File: src/rtl/mc_ctrl_pkg.sv
// Shared types and encodings for the multi-cycle MIPS control FSM.
// Opcode/funct constants, ALU op codes and datapath mux selects.
package mc_ctrl_pkg;

   typedef enum logic [3:0] {
      IDLE, FETCH, DECODE, EXEC_R, EXEC_I, MEM_ADDR, MEM_RD, MEM_WR,
      WB_R, WB_I, WB_MEM, BRANCH, JUMP, JAL, ERR
   } stateT;

   localparam logic [5:0] OP_RTYPE = 6'd0;
   localparam logic [5:0] OP_BGEZ  = 6'd1;
   localparam logic [5:0] OP_J     = 6'd2;
   localparam logic [5:0] OP_JAL   = 6'd3;
   localparam logic [5:0] OP_BEQ   = 6'd4;
   localparam logic [5:0] OP_BNE   = 6'd5;
   localparam logic [5:0] OP_BNEZ  = 6'd6;
   localparam logic [5:0] OP_BGT   = 6'd7;
   localparam logic [5:0] OP_ADDI  = 6'd8;
   localparam logic [5:0] OP_SLTI  = 6'd10;
   localparam logic [5:0] OP_ORI   = 6'd13;
   localparam logic [5:0] OP_LUI   = 6'd15;
   localparam logic [5:0] OP_LW    = 6'd35;
   localparam logic [5:0] OP_SW    = 6'd43;
   localparam logic [5:0] FN_JR    = 6'd8;

   localparam logic [2:0] ALU_ORI  = 3'b000;
   localparam logic [2:0] ALU_SUB  = 3'b001;
   localparam logic [2:0] ALU_R    = 3'b010;
   localparam logic [2:0] ALU_LUI  = 3'b011;
   localparam logic [2:0] ALU_ADD  = 3'b100;
   localparam logic [2:0] ALU_SLTI = 3'b101;
   localparam logic [2:0] ALU_TEST = 3'b110;
   localparam logic [2:0] ALU_JAL  = 3'b111;

   localparam logic [1:0] SRCB_RT     = 2'b00;
   localparam logic [1:0] SRCB_FOUR   = 2'b01;
   localparam logic [1:0] SRCB_IMM    = 2'b10;
   localparam logic [1:0] SRCB_BRANCH = 2'b11;

   localparam logic [1:0] PCSRC_ALU    = 2'd0;
   localparam logic [1:0] PCSRC_ALUOUT = 2'd1;
   localparam logic [1:0] PCSRC_JUMP   = 2'd2;
   localparam logic [1:0] PCSRC_RS     = 2'd3;

   localparam logic [1:0] REGDST_RT = 2'd0;
   localparam logic [1:0] REGDST_RD = 2'd1;
   localparam logic [1:0] REGDST_RA = 2'd2;

   localparam logic [1:0] M2R_ALUOUT = 2'd0;
   localparam logic [1:0] M2R_MDR    = 2'd1;
   localparam logic [1:0] M2R_PC     = 2'd2;

   function automatic logic [2:0] iTypeAluOp(input logic [5:0] opcode);
      case (opcode)
         OP_SLTI: return ALU_SLTI;
         OP_ORI:  return ALU_ORI;
         OP_LUI:  return ALU_LUI;
         default: return ALU_ADD;
      endcase
   endfunction

   // Two-register compares subtract; single-register tests use the sign/zero test.
   function automatic logic [2:0] branchAluOp(input logic [5:0] opcode);
      case (opcode)
         OP_BNEZ, OP_BGEZ: return ALU_TEST;
         default:          return ALU_SUB;
      endcase
   endfunction

endpackage

File: src/rtl/mc_ctrl_fsm_if.sv
// Unified memory port handshake between the control FSM and memory.
// The FSM holds mem_req_o/mem_we_o until mem_ack_i.
interface mc_ctrl_fsm_if;
   logic mem_req_o;
   logic mem_we_o;
   logic i_or_d_o;
   logic mem_ack_i;

   modport master (output mem_req_o, output mem_we_o, output i_or_d_o, input mem_ack_i);
   modport slave  (input mem_req_o, input mem_we_o, input i_or_d_o, output mem_ack_i);
endinterface

File: src/rtl/mc_branch_eval.sv
// Combinational branch-taken decision from opcode and ALU flags.
module mc_branch_eval
   import mc_ctrl_pkg::*;
(
   input  logic [5:0] opcode_i,
   input  logic       zero_i,
   input  logic       neg_i,
   output logic       taken_o
);

   always_comb begin
      case (opcode_i)
         OP_BEQ:  taken_o = zero_i;
         OP_BNE:  taken_o = !zero_i;
         OP_BGT:  taken_o = !zero_i && !neg_i;
         OP_BNEZ: taken_o = !zero_i;
         OP_BGEZ: taken_o = !neg_i;
         default: taken_o = 1'b0;
      endcase
   end

endmodule

File: src/rtl/mc_ctrl_fsm.sv
// Multi-cycle MIPS control FSM: sequences ALU, memory port, IR and PC.
// Define MC_MEM_TIMEOUT_EN to enable the memory-ack watchdog (ERR state, err_o).
module mc_ctrl_fsm
   import mc_ctrl_pkg::*;
#(
   parameter int TIMEOUT = 16
) (
   input  logic              clk_i,
   input  logic              rst_i,
   mc_ctrl_fsm_if.master     memBus,
   input  logic [5:0]        opcode_i,
   input  logic [5:0]        funct_i,
   input  logic              zero_i,
   input  logic              neg_i,
   output logic              ir_write_o,
   output logic              pc_write_o,
   output logic              alu_src_a_o,
   output logic [1:0]        alu_src_b_o,
   output logic [2:0]        alu_op_o,
   output logic              reg_write_o,
   output logic [1:0]        reg_dst_o,
   output logic [1:0]        mem_to_reg_o,
   output logic [1:0]        pc_source_o,
   output logic              illegal_o,
   output logic              err_o
);

   if (TIMEOUT < 2) begin : gBadTimeout
      $error("TIMEOUT must be at least 2");
   end

   stateT state, nextState;
   logic  memReq, memWe, iOrD;
   logic  branchTaken;
   logic  isJr;
   logic  memAck;

   assign memAck = memBus.mem_ack_i;
   assign isJr   = (opcode_i == OP_RTYPE) && (funct_i == FN_JR);

   mc_branch_eval uBranchEval (
      .opcode_i (opcode_i),
      .zero_i   (zero_i),
      .neg_i    (neg_i),
      .taken_o  (branchTaken)
   );

`ifdef MC_MEM_TIMEOUT_EN
   localparam int CNT_W = $clog2(TIMEOUT + 1);
   logic [CNT_W-1:0] waitCnt;
   logic             timeoutHit;

   assign timeoutHit = memReq && !memAck && (waitCnt == CNT_W'(TIMEOUT - 1));

   always_ff @(posedge clk_i or negedge rst_i) begin
      if (!rst_i)                 waitCnt <= '0;
      else if (memReq && !memAck) waitCnt <= waitCnt + 1'b1;
      else                        waitCnt <= '0;
   end

   assign err_o = (state == ERR);
`else
   assign err_o = 1'b0;
`endif

   // NOTE: sequential state uses non-blocking assignment so every flop samples pre-edge values.
   always_ff @(posedge clk_i or negedge rst_i) begin
      if (!rst_i) state <= IDLE;
      else        state <= nextState;
   end

   always_comb begin
      // NOTE: every output gets a default first so no path through the case infers a latch.
      nextState    = state;
      memReq       = 1'b0;
      memWe        = 1'b0;
      iOrD         = 1'b0;
      ir_write_o   = 1'b0;
      pc_write_o   = 1'b0;
      alu_src_a_o  = 1'b0;
      alu_src_b_o  = SRCB_RT;
      alu_op_o     = ALU_ORI;
      reg_write_o  = 1'b0;
      reg_dst_o    = REGDST_RT;
      mem_to_reg_o = M2R_ALUOUT;
      pc_source_o  = PCSRC_ALU;
      illegal_o    = 1'b0;

      case (state)
         IDLE: nextState = FETCH;
         FETCH: begin
            memReq      = 1'b1;
            alu_src_b_o = SRCB_FOUR;
            alu_op_o    = ALU_ADD;
            if (memAck) begin
               ir_write_o = 1'b1;
               pc_write_o = 1'b1;
               nextState  = DECODE;
            end
         end
         DECODE: begin
            alu_src_b_o = SRCB_BRANCH;
            alu_op_o    = ALU_ADD;
            case (opcode_i)
               OP_RTYPE:                          nextState = isJr ? JUMP : EXEC_R;
               OP_ADDI, OP_SLTI, OP_ORI, OP_LUI:  nextState = EXEC_I;
               OP_LW, OP_SW:                      nextState = MEM_ADDR;
               OP_BEQ, OP_BNE, OP_BGT, OP_BNEZ,
               OP_BGEZ:                           nextState = BRANCH;
               OP_J:                              nextState = JUMP;
               OP_JAL:                            nextState = JAL;
               default: begin
                  illegal_o = 1'b1;
                  nextState = FETCH;
               end
            endcase
         end
         EXEC_R: begin
            alu_src_a_o = 1'b1;
            alu_op_o    = ALU_R;
            nextState   = WB_R;
         end
         EXEC_I: begin
            alu_src_a_o = 1'b1;
            alu_src_b_o = SRCB_IMM;
            alu_op_o    = iTypeAluOp(opcode_i);
            nextState   = WB_I;
         end
         MEM_ADDR: begin
            alu_src_a_o = 1'b1;
            alu_src_b_o = SRCB_IMM;
            alu_op_o    = ALU_ADD;
            nextState   = (opcode_i == OP_SW) ? MEM_WR : MEM_RD;
         end
         MEM_RD: begin
            memReq = 1'b1;
            iOrD   = 1'b1;
            if (memAck) nextState = WB_MEM;
         end
         MEM_WR: begin
            memReq = 1'b1;
            memWe  = 1'b1;
            iOrD   = 1'b1;
            if (memAck) nextState = FETCH;
         end
         WB_R: begin
            reg_write_o = 1'b1;
            reg_dst_o   = REGDST_RD;
            nextState   = FETCH;
         end
         WB_I: begin
            reg_write_o = 1'b1;
            nextState   = FETCH;
         end
         WB_MEM: begin
            reg_write_o  = 1'b1;
            mem_to_reg_o = M2R_MDR;
            nextState    = FETCH;
         end
         BRANCH: begin
            alu_src_a_o = 1'b1;
            alu_op_o    = branchAluOp(opcode_i);
            pc_write_o  = branchTaken;
            pc_source_o = PCSRC_ALUOUT;
            nextState   = FETCH;
         end
         JUMP: begin
            pc_write_o  = 1'b1;
            pc_source_o = isJr ? PCSRC_RS : PCSRC_JUMP;
            nextState   = FETCH;
         end
         JAL: begin
            pc_write_o   = 1'b1;
            pc_source_o  = PCSRC_JUMP;
            alu_op_o     = ALU_JAL;
            reg_write_o  = 1'b1;
            reg_dst_o    = REGDST_RA;
            mem_to_reg_o = M2R_PC;
            nextState    = FETCH;
         end
         ERR:     nextState = ERR;
         default: nextState = IDLE;
      endcase

`ifdef MC_MEM_TIMEOUT_EN
      if (timeoutHit) nextState = ERR;
`endif
   end

   assign memBus.mem_req_o = memReq;
   assign memBus.mem_we_o  = memWe;
   assign memBus.i_or_d_o  = iOrD;

endmodule

File: src/flat_wrapper.sv
// flat-port wrapper written by rule: the top's interface ports become plain ports
module mc_ctrl_fsm_flat import mc_ctrl_pkg::*;
#(
   parameter int TIMEOUT = 16
)
  (clk_i, rst_i, opcode_i, funct_i, zero_i, neg_i, ir_write_o, pc_write_o, alu_src_a_o, alu_src_b_o, alu_op_o, reg_write_o, reg_dst_o, mem_to_reg_o, pc_source_o, illegal_o, err_o, memBus_mem_req_o, memBus_mem_we_o, memBus_i_or_d_o, memBus_mem_ack_i);
  mc_ctrl_fsm_if memBus_i ();
  input  logic clk_i;
  input  logic rst_i;
  input  logic [5:0] opcode_i;
  input  logic [5:0] funct_i;
  input  logic zero_i;
  input  logic neg_i;
  output logic ir_write_o;
  output logic pc_write_o;
  output logic alu_src_a_o;
  output logic [1:0] alu_src_b_o;
  output logic [2:0] alu_op_o;
  output logic reg_write_o;
  output logic [1:0] reg_dst_o;
  output logic [1:0] mem_to_reg_o;
  output logic [1:0] pc_source_o;
  output logic illegal_o;
  output logic err_o;
  output wire logic [$bits(memBus_i.mem_req_o)-1:0] memBus_mem_req_o;
  output wire logic [$bits(memBus_i.mem_we_o)-1:0] memBus_mem_we_o;
  output wire logic [$bits(memBus_i.i_or_d_o)-1:0] memBus_i_or_d_o;
  input wire logic [$bits(memBus_i.mem_ack_i)-1:0] memBus_mem_ack_i;
  assign memBus_mem_req_o = memBus_i.mem_req_o;
  assign memBus_mem_we_o = memBus_i.mem_we_o;
  assign memBus_i_or_d_o = memBus_i.i_or_d_o;
  assign memBus_i.mem_ack_i = memBus_mem_ack_i;
  mc_ctrl_fsm #(.TIMEOUT(TIMEOUT)) u_core (.clk_i(clk_i), .rst_i(rst_i), .memBus(memBus_i), .opcode_i(opcode_i), .funct_i(funct_i), .zero_i(zero_i), .neg_i(neg_i), .ir_write_o(ir_write_o), .pc_write_o(pc_write_o), .alu_src_a_o(alu_src_a_o), .alu_src_b_o(alu_src_b_o), .alu_op_o(alu_op_o), .reg_write_o(reg_write_o), .reg_dst_o(reg_dst_o), .mem_to_reg_o(mem_to_reg_o), .pc_source_o(pc_source_o), .illegal_o(illegal_o), .err_o(err_o));
endmodule
File: config.mk
export PLATFORM = asap7
export DESIGN_NAME = mc_ctrl_fsm_flat
export DESIGN_NICKNAME = d
export VERILOG_FILES = /design/src/rtl/mc_ctrl_pkg.sv /design/src/rtl/mc_ctrl_fsm_if.sv /design/src/rtl/mc_branch_eval.sv /design/src/rtl/mc_ctrl_fsm.sv /design/src/flat_wrapper.sv
export SDC_FILE = /design/constraint.sdc
export NUM_CORES = 1
export LEC_CHECK = 0
export ABC_CLOCK_PERIOD_IN_PS = 535
export BUFFER_PORTS_ARGS = -buffer_cell BUFx2_ASAP7_75t_R
export CORE_MARGIN = 1.5
export CORE_UTILIZATION = 32
export CORNER = TC
export CTS_BUF_LIST = BUFx16f_ASAP7_75t_R
export CTS_CLUSTER_SIZE = 25
export DETAILED_ROUTE_END_ITERATION = 6
export GPL_TIMING_DRIVEN = 0
export PLACE_DENSITY = 0.58
export RECOVER_POWER = 50
export SYNTH_ARGS = -nofsm -noshare
export SYNTH_HDL_FRONTEND = slang
export SYNTH_SLANG_ARGS = --single-unit
File: constraint.sdc
# times in ps, capacitances in fF
create_clock -name clk_i -period 535 [get_ports clk_i]
set_input_delay 107 -clock clk_i [delete_from_list [all_inputs] [get_ports clk_i]]
set_output_delay 107 -clock clk_i [all_outputs]
set_load 0.5 [all_outputs]
==> reports/qor.csv, run 1 <==
metric,value,unit
layout cell share with drive strength beyond 1,46.8,%
Yosys top cell area share,11.1,%
largest net degree at the start of global routing,11,
register cell area after layout,1.52,sq um
crit-path max FO,6,
FMAX,2500,MHz
Layout fillers,234,
Initial Util,34.0,%
CTS Buf Count,3,
most frequent cells in the layout,"BUFx2 (38), INVx1 (17), AND3x1 (14)",
Routed WL,349,um
number of DRC markers in iteration 0,19,
critical path type,in -> out,
RSZ-0062 raised after global routing,false,
"most common cell after layout, fill and taps aside",BUFx2,
Worst-path clk slew,6,ps
Clock Path Buffers,2,
relative slew slack,78.6,%
CTS resizes,0,
full die area,91.0,sq um
synthesized cell area,13.7,sq um
M2 wire length,142,um
I/O pin count,37,
Port Buffers,31,
setup violators final,0,
Final WS setup,135,ps
Hold Crit Class,in -> async,
crit path time final,400,ps
Max Slew Vio Count,0,
Largest regs,u_core.state: 4 flops,
RD Place Congestion,0.486,
main combinational cell family by area after synthesis,simple AND/OR/NAND/NOR gates,
status,finished clean,
CTS tree,built,
die height,9.54,um
startpoint types,primary input,
final worst-path cycle share,74.8,%
Max IR drop VDD,2.06,mV
DR DRC count,0,
global route overflow,0,
Die W,9.54,um
final hold slack,66.2,ps
PD cells,9990,nW/um^2
drt via density,6.06,
Fin. Hold Viols,0,
critical path arrival,293,ps
synthesized area per cell,0.102,sq um
post-CTS setup buffers,0,
WP data required,428,ps
Site Rows,23,
diode count,0,
DP HPWL,295,um
Yosys cell types,29,
Reg with most FFs,u_core.state,
Gate Count Post-Synth,134,
post-synthesis compound-gate area fraction,32.5,%
DR WL/cell,1.61,um
register area share after synthesis,11.1,%
vias post-DR,1314,
setup_tns,0,ps
leak pwr,16.4,nW
core region area,40.2,sq um
"flops & latches, synth",4,
synth warn,1,
largest area contributor in the netlist,DFFASRHQNx1,
first-pass iteration count of the detailed router,2,
CP endpoint kind,output pin,
clk root buf,BUFx16f,
vias in the first global route,1260,
Worst Skew,0.957,ps
xor/xnor cell area share of the yosys netlist,2.34,%
fraction of registers with async set or reset after synthesis,100,%
"Primary FF master, synth",DFFASRHQNx1,
Worst Tran Pin Value,68.4,ps
simple-gate share of the synthesized area,40.0,%
H-tree Lvls,1,
hold buffers post-CTS,0,
Total GRT Usage,4.79,%
Skew-Pair Late Insertion Delay,34,ps
Area growth syn-to-layout,34.3,%
Placement Setup Slack,134,ps
MaxCap Viol Count,0,
adder-cell share of the synthesized area,0,%
"top cells by area, synth","DFFASRHQNx1 (11%), AND3x1 (8.9%), AND2x2 (8.3%), AO21x1 (7.7%), OA21x2 (6.7%)",
Multi-input gate area,10.2,sq um
first-pass GRT wire length,571,um
M4 WL post-DR,37,um
WL M3,153,um
Nets,190,
Antenna Nets Post-Route,0,
max FFs per register,4,
CTS Sinks,4,
final cells by class:
type | count | share of cell area [%]
plain buffers | 11 | 5.63
clock buffers | 3 | 5.23
inverters | 18 | 4.36
multi-input cells | 99 | 55.7
flip-flops and latches | 4 | 8.25
well taps | 46 | 7.30
tie cells | 5 | 1.19
repair buffers | 31 | 12.3
cells by family (layout without fill, tap and decap cells):
group	Yosys count	count (layout)
other	2	5
AND/OR/NAND/NOR	58	58
AO/OA/AOI/OAI	39	39
XOR/XNOR	2	2
flip-flops	4	4
buffers and inverters	29	63
metrics by stage:
step / utilization, % / instances / total power [W] / cell area, sq um
global placement: 43.3 / 214 / 0.000139 / 17.4
CTS: 45.7 / 217 / 0.000185 / 18.4
detailed placement: 43.3 / 214 / 0.000139 / 17.4
global route: 45.7 / 217 / 0.000191 / 18.4
floorplan: - / 137 / 0.000110 / 13.8
finish: 45.7 / 217 / 0.000184 / 18.4
worst paths after layout:
check	slack, ps	to	cells after the start	from
setup / recovery	135	pc_write_o	7	opcode_i[3]
hold / removal	66	u_core.state[1]	1	rst_i
setup reg to reg	269	u_core.state[0]	5	u_core.state[1]
hold reg to reg	122	u_core.state[2]	3	u_core.state[3]
max in group asynchronous	455	u_core.state[3]	1	rst_i
min in group clk_i	122	u_core.state[2]	3	u_core.state[3]
routing by layer:
metal	GRT usage [%]	up-vias	part of all wire (%)
M4	2.28	17	11
M3	8.66	77	44
M5	1.80	0	4.6
M7	0	-	0
M2	10.7	678	41
M6	0	0	0
M1	-	542	-
power by group:
group          leakage (nW)  total (W)  internal [W]  switching, W
registers             0.641  0.0000185     0.0000136    0.00000492
clock network          1.53  0.0000453     0.0000385    0.00000682
logic                  14.2   0.000120     0.0000637     0.0000561
total                  16.4   0.000184      0.000116     0.0000679
worst max-delay path, stage by stage:
cell and delay (ps):
BUFx2 27, NOR3x2 19, AND2x2 23, OA211x2 35
OA211x2 32, OR3x1 29, BUFx2 19
cells in the mapped netlist, types with 2 or more instances:
| master | n |
|---|---|
| AND2x2 | 13 |
| AND3x1 | 14 |
| AND4x1 | 5 |
| AO21x1 | 12 |
| AO22x1 | 3 |
| AO32x1 | 3 |
| BUFx2 | 7 |
| BUFx6f | 3 |
| DFFASRHQNx1 | 4 |
| INVx1 | 17 |
| NAND2x1 | 3 |
| NOR2x1 | 8 |
| OA211x2 | 5 |
| OA21x2 | 9 |
| OAI21x1 | 2 |
| OR3x1 | 8 |
| OR4x1 | 5 |
| XNOR2x2 | 2 |
(Power assumes the default switching activity.)
==> run 2: changes to the inputs <==
--- a/config.mk
+++ b/config.mk
@@ -5,7 +5,7 @@
 export SDC_FILE = /design/constraint.sdc
 export NUM_CORES = 1
 export LEC_CHECK = 0
-export ABC_CLOCK_PERIOD_IN_PS = 535
+export ABC_CLOCK_PERIOD_IN_PS = 330
 export BUFFER_PORTS_ARGS = -buffer_cell BUFx2_ASAP7_75t_R
 export CORE_MARGIN = 1.5
 export CORE_UTILIZATION = 32
@@ -14,7 +14,7 @@
 export CTS_CLUSTER_SIZE = 25
 export DETAILED_ROUTE_END_ITERATION = 6
 export GPL_TIMING_DRIVEN = 0
-export PLACE_DENSITY = 0.58
+export PLACE_DENSITY = 0.6
 export RECOVER_POWER = 50
 export SYNTH_ARGS = -nofsm -noshare
 export SYNTH_HDL_FRONTEND = slang
==> constraint.sdc (replaced) <==
# times in ps, capacitances in fF
create_clock -name clk_i -period 330 [get_ports clk_i]
set_input_delay 66 -clock clk_i [delete_from_list [all_inputs] [get_ports clk_i]]
set_output_delay 66 -clock clk_i [all_outputs]
set_load 0.5 [all_outputs]
==> run 2 against run 1 <==
Against the previous run: critical endpoint is now alu_op_o[2]; core utilization is 0.98 points higher; non-clock buffer count is 3 higher; first-iteration DRC count is 53% lower.
==> reports/qor.csv, run 2 (synthesis results as in run 1) <==
metric,value,unit,change
startpoint types,register,,was primary input
"most common cell after layout, fill and taps aside",BUFx2,,unchanged
most frequent CP cell,BUFx2,,
vias in the first global route,1291,,was 1260
H-tree Lvls,1,,unchanged
Max Slew Vio Count,0,,unchanged
crit-path cells,BUFx2 -> BUFx2 -> AND2x2 -> AO21x1 -> AO22x1 -> BUFx2,,was BUFx2 -> NOR3x2 -> AND2x2 -> OA211x2 -> OA211x2 -> OR3x1 -> BUFx2
DP HPWL,302,um,was 295 um
I/O pin count,37,,unchanged
drt via density,5.99,,was 6.06
switch share,36.8,%,was 36.9%
Inst Count DP,214,,unchanged
largest net degree at the start of global routing,11,,unchanged
number of DRC markers in iteration 0,9,,was 19
Area growth syn-to-layout,37.2,%,was 34.3%
Psw,0.000114,W,was 0.0000679 W
Initial Util,34.0,%,unchanged
FMAX,3130,MHz,
Nets,193,,was 190
CP endpoint kind,output pin,,unchanged
crit-path max FO,10,,was 6
leak pwr,17.1,nW,was 16.4 nW
CTS Sinks,4,,unchanged
M4 WL post-DR,31,um,was 37 um
status,finished clean,,unchanged
critical path type,reg -> out,,was in -> out
DR DRC count,0,,unchanged
clk root buf,BUFx16f,,unchanged
Die W,9.54,um,unchanged
"Core Util, Final",46.7,%,was 45.7%
full die area,91.0,sq um,unchanged
CTS Buf Count,3,,unchanged
diode count,0,,unchanged
Worst-path clk slew,7,ps,was 6 ps
max FFs per register,4,,unchanged
hold buffers post-CTS,0,,unchanged
Worst Reg2Reg Path Length in Cells,5,,unchanged
Logic pwr share,67.0,%,was 65.2%
global route overflow,0,,unchanged
Reg with most FFs,u_core.state,,unchanged
Skew-Pair Late Insertion Delay,34,ps,about the same
Worst path slowest cell,DFFASRHQNx1,,was OA211x2
setup_tns,0,ps,unchanged
final worst-path cycle share,96.9,%,
layout cell share with drive strength beyond 1,49.4,%,was 46.8%
Max IR drop VDD,3.64,mV,was 2.06 mV
critical path arrival,254,ps,was 293 ps
crit path time final,320,ps,
WL M3,170,um,was 153 um
first-pass GRT wire length,587,um,was 571 um
MaxCap Viol Count,0,,unchanged
vias post-DR,1317,,was 1314
PnR Total Power,0.000310,W,was 0.000184 W
RSZ-0062 raised after global routing,false,,unchanged
Hold Crit Class,in -> async,,unchanged
DR WL/cell,1.64,um,was 1.61 um
WP data required,264,ps,was 428 ps
post-route insts no fill,220,,was 217
Power Internal,0.000196,W,was 0.000116 W
M2 wire length,142,um,unchanged
Worst Tran Pin Value,49.9,ps,was 68.4 ps
Critical R2R Launch,u_core.state[0],,was u_core.state[1]
R2R Path End,u_core.state[0],,unchanged
Fin. Hold Viols,0,,unchanged
relative slew slack,84.4,%,was 78.6%
Antenna Nets Post-Route,0,,unchanged
Clock Path Buffers,2,,unchanged
Largest regs,u_core.state: 4 flops,,unchanged
power share of the clock group,23.8,%,was 24.7%
die height,9.54,um,unchanged
Site Rows,23,,unchanged
Worst Skew,0.764,ps,was 0.957 ps
Routed WL,361,um,was 349 um
PD cells,16500,nW/um^2,was 9990 nW/um^2
RD Place Congestion,0.480,,was 0.486
Total GRT Usage,4.98,%,was 4.79%
Worst path max stage delay,52,ps,was 35 ps
sequential power share,9.2,%,was 10.1%
Port Buffers,31,,unchanged
CTS tree,built,,unchanged
r2r setup slk,93,ps,was 269 ps
setup violators final,0,,unchanged
first-pass iteration count of the detailed router,2,,unchanged
most frequent cells in the layout,"BUFx2 (36), AND3x1 (14), INVx1 (14)",,"was BUFx2 (38), INVx1 (17), AND3x1 (14)"
core region area,40.2,sq um,unchanged
==> run 2: cell types whose count changed in the layout (fill, tap and decap cells not counted), sizes merged <==
cell | before | now
BUF | 45 | 48
==> run 2: power by group through the flow <==
stage,Combinational [W],Sequential [W],Clock (W)
2_1_floorplan,0.000150,0.0000285,0
3_3_place_gp,0.000194,0.0000300,0
3_5_place_dp,0.000195,0.0000304,0
4_1_cts,0.000206,0.0000282,0.0000742
5_1_grt,0.000218,0.0000289,0.0000763
6_report,0.000207,0.0000285,0.0000738
==> run 2: layout make-up <==
| cell class | count | area, sq um |
|---|---|---|
| clock buffer | 3 | 0.962 |
| buffer | 11 | 1.14 |
| timing repair buffer | 34 | 2.51 |
| tap | 46 | 1.34 |
| inverter | 18 | 0.846 |
| fill | 233 | 21.5 |
| sequential | 4 | 1.52 |
| tie | 5 | 0.219 |
| multi-input combinational | 99 | 10.2 |
==> run 2: metal layers <==
layer	track usage [%]	vias to the layer above	share of wire, %
M7	0	-	0
M6	0	0	0
M5	1.84	0	4.4
M4	2.01	18	8.6
M3	9.63	75	47
M2	10.8	677	39
M1	-	547	-
==> run 2: how the worst max path moves through the flow <==
stage,start,to,slack (ps)
CTS,u_core.state[2],pc_source_o[0],3
global placement,opcode_i[3],pc_write_o,11
global route,u_core.state[3],alu_op_o[2],4
finish,u_core.state[3],alu_op_o[2],10
floorplan,opcode_i[5],pc_write_o,53
detailed placement,opcode_i[3],pc_write_o,11
==> run 2: worst max-delay path: cells and delay by family, from the launching register on <==
family,cells,cell delay (ps)
and+or+nand+nor,1,26
AOI/OAI and AO/OA,2,47
buffers and inverters,3,92
DFF,1,52
==> run 2: metrics by stage <==
step                      setup WS [ps]  hold slack [ps]  instance area, sq um
after floorplan                    53.2             44.8                  13.8
after global placement             11.5             60.8                  17.4
after detailed placement           10.9             61.0                  17.4
after CTS                          2.56             25.1                  18.7
after global routing               3.60             24.7                  18.8
final                              10.2             25.1                  18.8
==> run 2: what timing repair did <==
item,CTS,global route
setup endpoints to repair,3,3
gates cloned,0,0
setup buffers,3,0
resized for setup,2,5
==> run 3: changes to the inputs <==
--- a/config.mk
+++ b/config.mk
@@ -14,7 +14,7 @@
 export CTS_CLUSTER_SIZE = 25
 export DETAILED_ROUTE_END_ITERATION = 6
 export GPL_TIMING_DRIVEN = 0
-export PLACE_DENSITY = 0.6
+export PLACE_DENSITY = 0.64
 export RECOVER_POWER = 50
 export SYNTH_ARGS = -nofsm -noshare
 export SYNTH_HDL_FRONTEND = slang
==> run 3 against run 2 <==
Against the previous run: first-iteration DRC count rose by 110%; clock skew fell by 0.059 ps; clock-buffer cell count did not move; combinational power barely moved; largest power group unchanged; critical path type is now in -> out; sequential share of layout area rose by 0.063 points; highest routed layer unchanged.
==> reports/qor.csv, run 3 (synthesis results as in run 1) <==
metric,value,unit,change
Max Slew Vio Count,0,,unchanged
first-pass GRT wire length,575,um,was 587 um
leak pwr,16.8,nW,was 17.1 nW
vias in the first global route,1294,,was 1291
Worst Skew,0.705,ps,was 0.764 ps
full die area,91.0,sq um,unchanged
Fin. Hold Viols,0,,unchanged
Port Buffers,31,,unchanged
Clock Path Buffers,2,,unchanged
diode count,0,,unchanged
I/O pin count,37,,unchanged
Hold Crit Class,in -> async,,unchanged
PD cells,16400,nW/um^2,was 16500 nW/um^2
Largest regs,u_core.state: 4 flops,,unchanged
first-pass iteration count of the detailed router,2,,unchanged
critical path arrival,253,ps,was 254 ps
drt via density,6.08,,was 5.99
CTS Buf Count,3,,unchanged
global route overflow,0,,unchanged
Total GRT Usage,4.79,%,was 4.98%
Power Internal,0.000193,W,was 0.000196 W
Skew-Pair Late Insertion Delay,33,ps,was 34 ps
CP endpoint kind,output pin,,unchanged
Initial Util,34.0,%,unchanged
clk root buf,BUFx16f,,unchanged
fin area,18.6,sq um,was 18.8 sq um
M2 wire length,138,um,was 142 um
WP data required,264,ps,about the same
Worst path max stage delay,36,ps,was 52 ps
CTS Sinks,4,,unchanged
largest net degree at the start of global routing,11,,unchanged
MaxCap Viol Count,0,,unchanged
Placement Setup Slack,10.0,ps,was 10.9 ps
Area growth syn-to-layout,36.1,%,was 37.2%
"most common cell after layout, fill and taps aside",BUFx2,,unchanged
crit path time final,319,ps,was 320 ps
CTS tree,built,,unchanged
vias post-DR,1331,,was 1317
critical path type,in -> out,,was reg -> out
power share of the clock group,24.0,%,was 23.8%
placed inst area,17.4,sq um,unchanged
switch share,36.7,%,was 36.8%
FMAX,3130,MHz,about the same
Site Rows,23,,unchanged
sequential power share,9.3,%,was 9.2%
DR WL/cell,1.61,um,was 1.64 um
crit-path max FO,5,,was 10
Antenna Nets Post-Route,0,,unchanged
H-tree Lvls,1,,unchanged
Nets,192,,was 193
Max IR drop VDD,2.97,mV,was 3.64 mV
most frequent cells in the layout,"BUFx2 (36), AND3x1 (14), INVx1 (14)",,unchanged
WL M3,159,um,was 170 um
Worst path slowest cell,OA211x2,,was DFFASRHQNx1
RD Place Congestion,0.493,,was 0.480
Reg with most FFs,u_core.state,,unchanged
final hold slack,25.4,ps,was 25.1 ps
RSZ-0062 raised after global routing,false,,unchanged
startpoint types,primary input,,was register
layout cell share with drive strength beyond 1,49.1,%,was 49.4%
crit-path cells,BUFx2 -> NOR3x2 -> AND2x2 -> OA211x2 -> OA211x2 -> OR3x1 -> BUFx2,,was BUFx2 -> BUFx2 -> AND2x2 -> AO21x1 -> AO22x1 -> BUFx2
Final WS setup,10.7,ps,was 10.2 ps
final worst-path cycle share,96.8,%,was 96.9%
Worst Tran Pin Value,53.2,ps,was 49.9 ps
Routed WL,352,um,was 361 um
Psw,0.000112,W,was 0.000114 W
Worst-path clk slew,6,ps,was 7 ps
Worst Reg2Reg Path Length in Cells,5,,unchanged
core region area,40.2,sq um,unchanged
status,finished clean,,unchanged
setup violators final,0,,unchanged
DP HPWL,300,um,was 302 um
"Core Util, Final",46.3,%,was 46.7%
Die W,9.54,um,unchanged
max FFs per register,4,,unchanged
relative slew slack,83.4,%,was 84.4%
number of DRC markers in iteration 0,19,,was 9
hold buffers post-CTS,0,,unchanged
M4 WL post-DR,39,um,was 31 um
Logic pwr share,66.7,%,was 67.0%
die height,9.54,um,unchanged
DR DRC count,0,,unchanged
==> run 3: cell types whose count changed in the layout (fill, tap and decap cells not counted), sizes merged <==
cell,before,now
BUF,48,47
==> run 3: worst max-delay path, delay by kind of cell <==
family,cells,cell delay [ps]
AO/OA/AOI/OAI,2,68
buffers and inverters,2,44
AND/OR/NAND/NOR,3,75
==> run 3: through the flow <==
stage          total power, W  TNS [ps]  cells
2_1_floorplan        0.000179         0    137
3_3_place_gp         0.000224         0    214
3_5_place_dp         0.000226         0    214
4_1_cts              0.000303     -1.32    218
5_1_grt              0.000318         0    219
6_report             0.000305         0    219
==> run 3: routing by layer <==
metal  GRT usage, %  up-vias  part of all wire (%)
M7                0        -                     0
M6                0        0                     0
M5             1.32        0                   4.0
M4             2.14       14                    11
M3             9.01       89                    45
M2             10.9      683                    39
M1                -      545                     -
==> run 3: final timing paths <==
check                                 start              end  slack, ps
setup / recovery                opcode_i[4]       pc_write_o         11
hold / removal                        rst_i  u_core.state[0]         25
setup reg to reg            u_core.state[0]  u_core.state[0]         88
hold reg to reg             u_core.state[1]  u_core.state[1]         99
max in group asynchronous             rst_i  u_core.state[3]        291
min in group clk_i         memBus_mem_ack_i  u_core.state[1]         88
==> run 3: what timing repair did <==
item / in CTS / in global routing
pin swaps: 0 / 0
setup buffers: 1 / 1
endpoints found under the setup margin: 3 / 5
gates resized for setup: 2 / 3
==> run 3: layout make-up <==
class                           count  area (sq um)
Sequential cell                     4          1.52
Fill cell                         221          21.6
Tap cell                           46          1.34
Tie cell                            5         0.219
Buffer                             11          1.06
Multi-Input combinational cell     99          10.2
Inverter                           18         0.846
Clock buffer                        3         0.962
Timing Repair Buffer               33          2.43
==> run 3: power by group through the flow <==
stage	combinational, W	clock, W	sequential [W]
4_1_cts	0.000200	0.0000736	0.0000292
3_3_place_gp	0.000194	0	0.0000301
3_5_place_dp	0.000196	0	0.0000301
5_1_grt	0.000215	0.0000744	0.0000290
2_1_floorplan	0.000150	0	0.0000285
6_report	0.000204	0.0000732	0.0000284
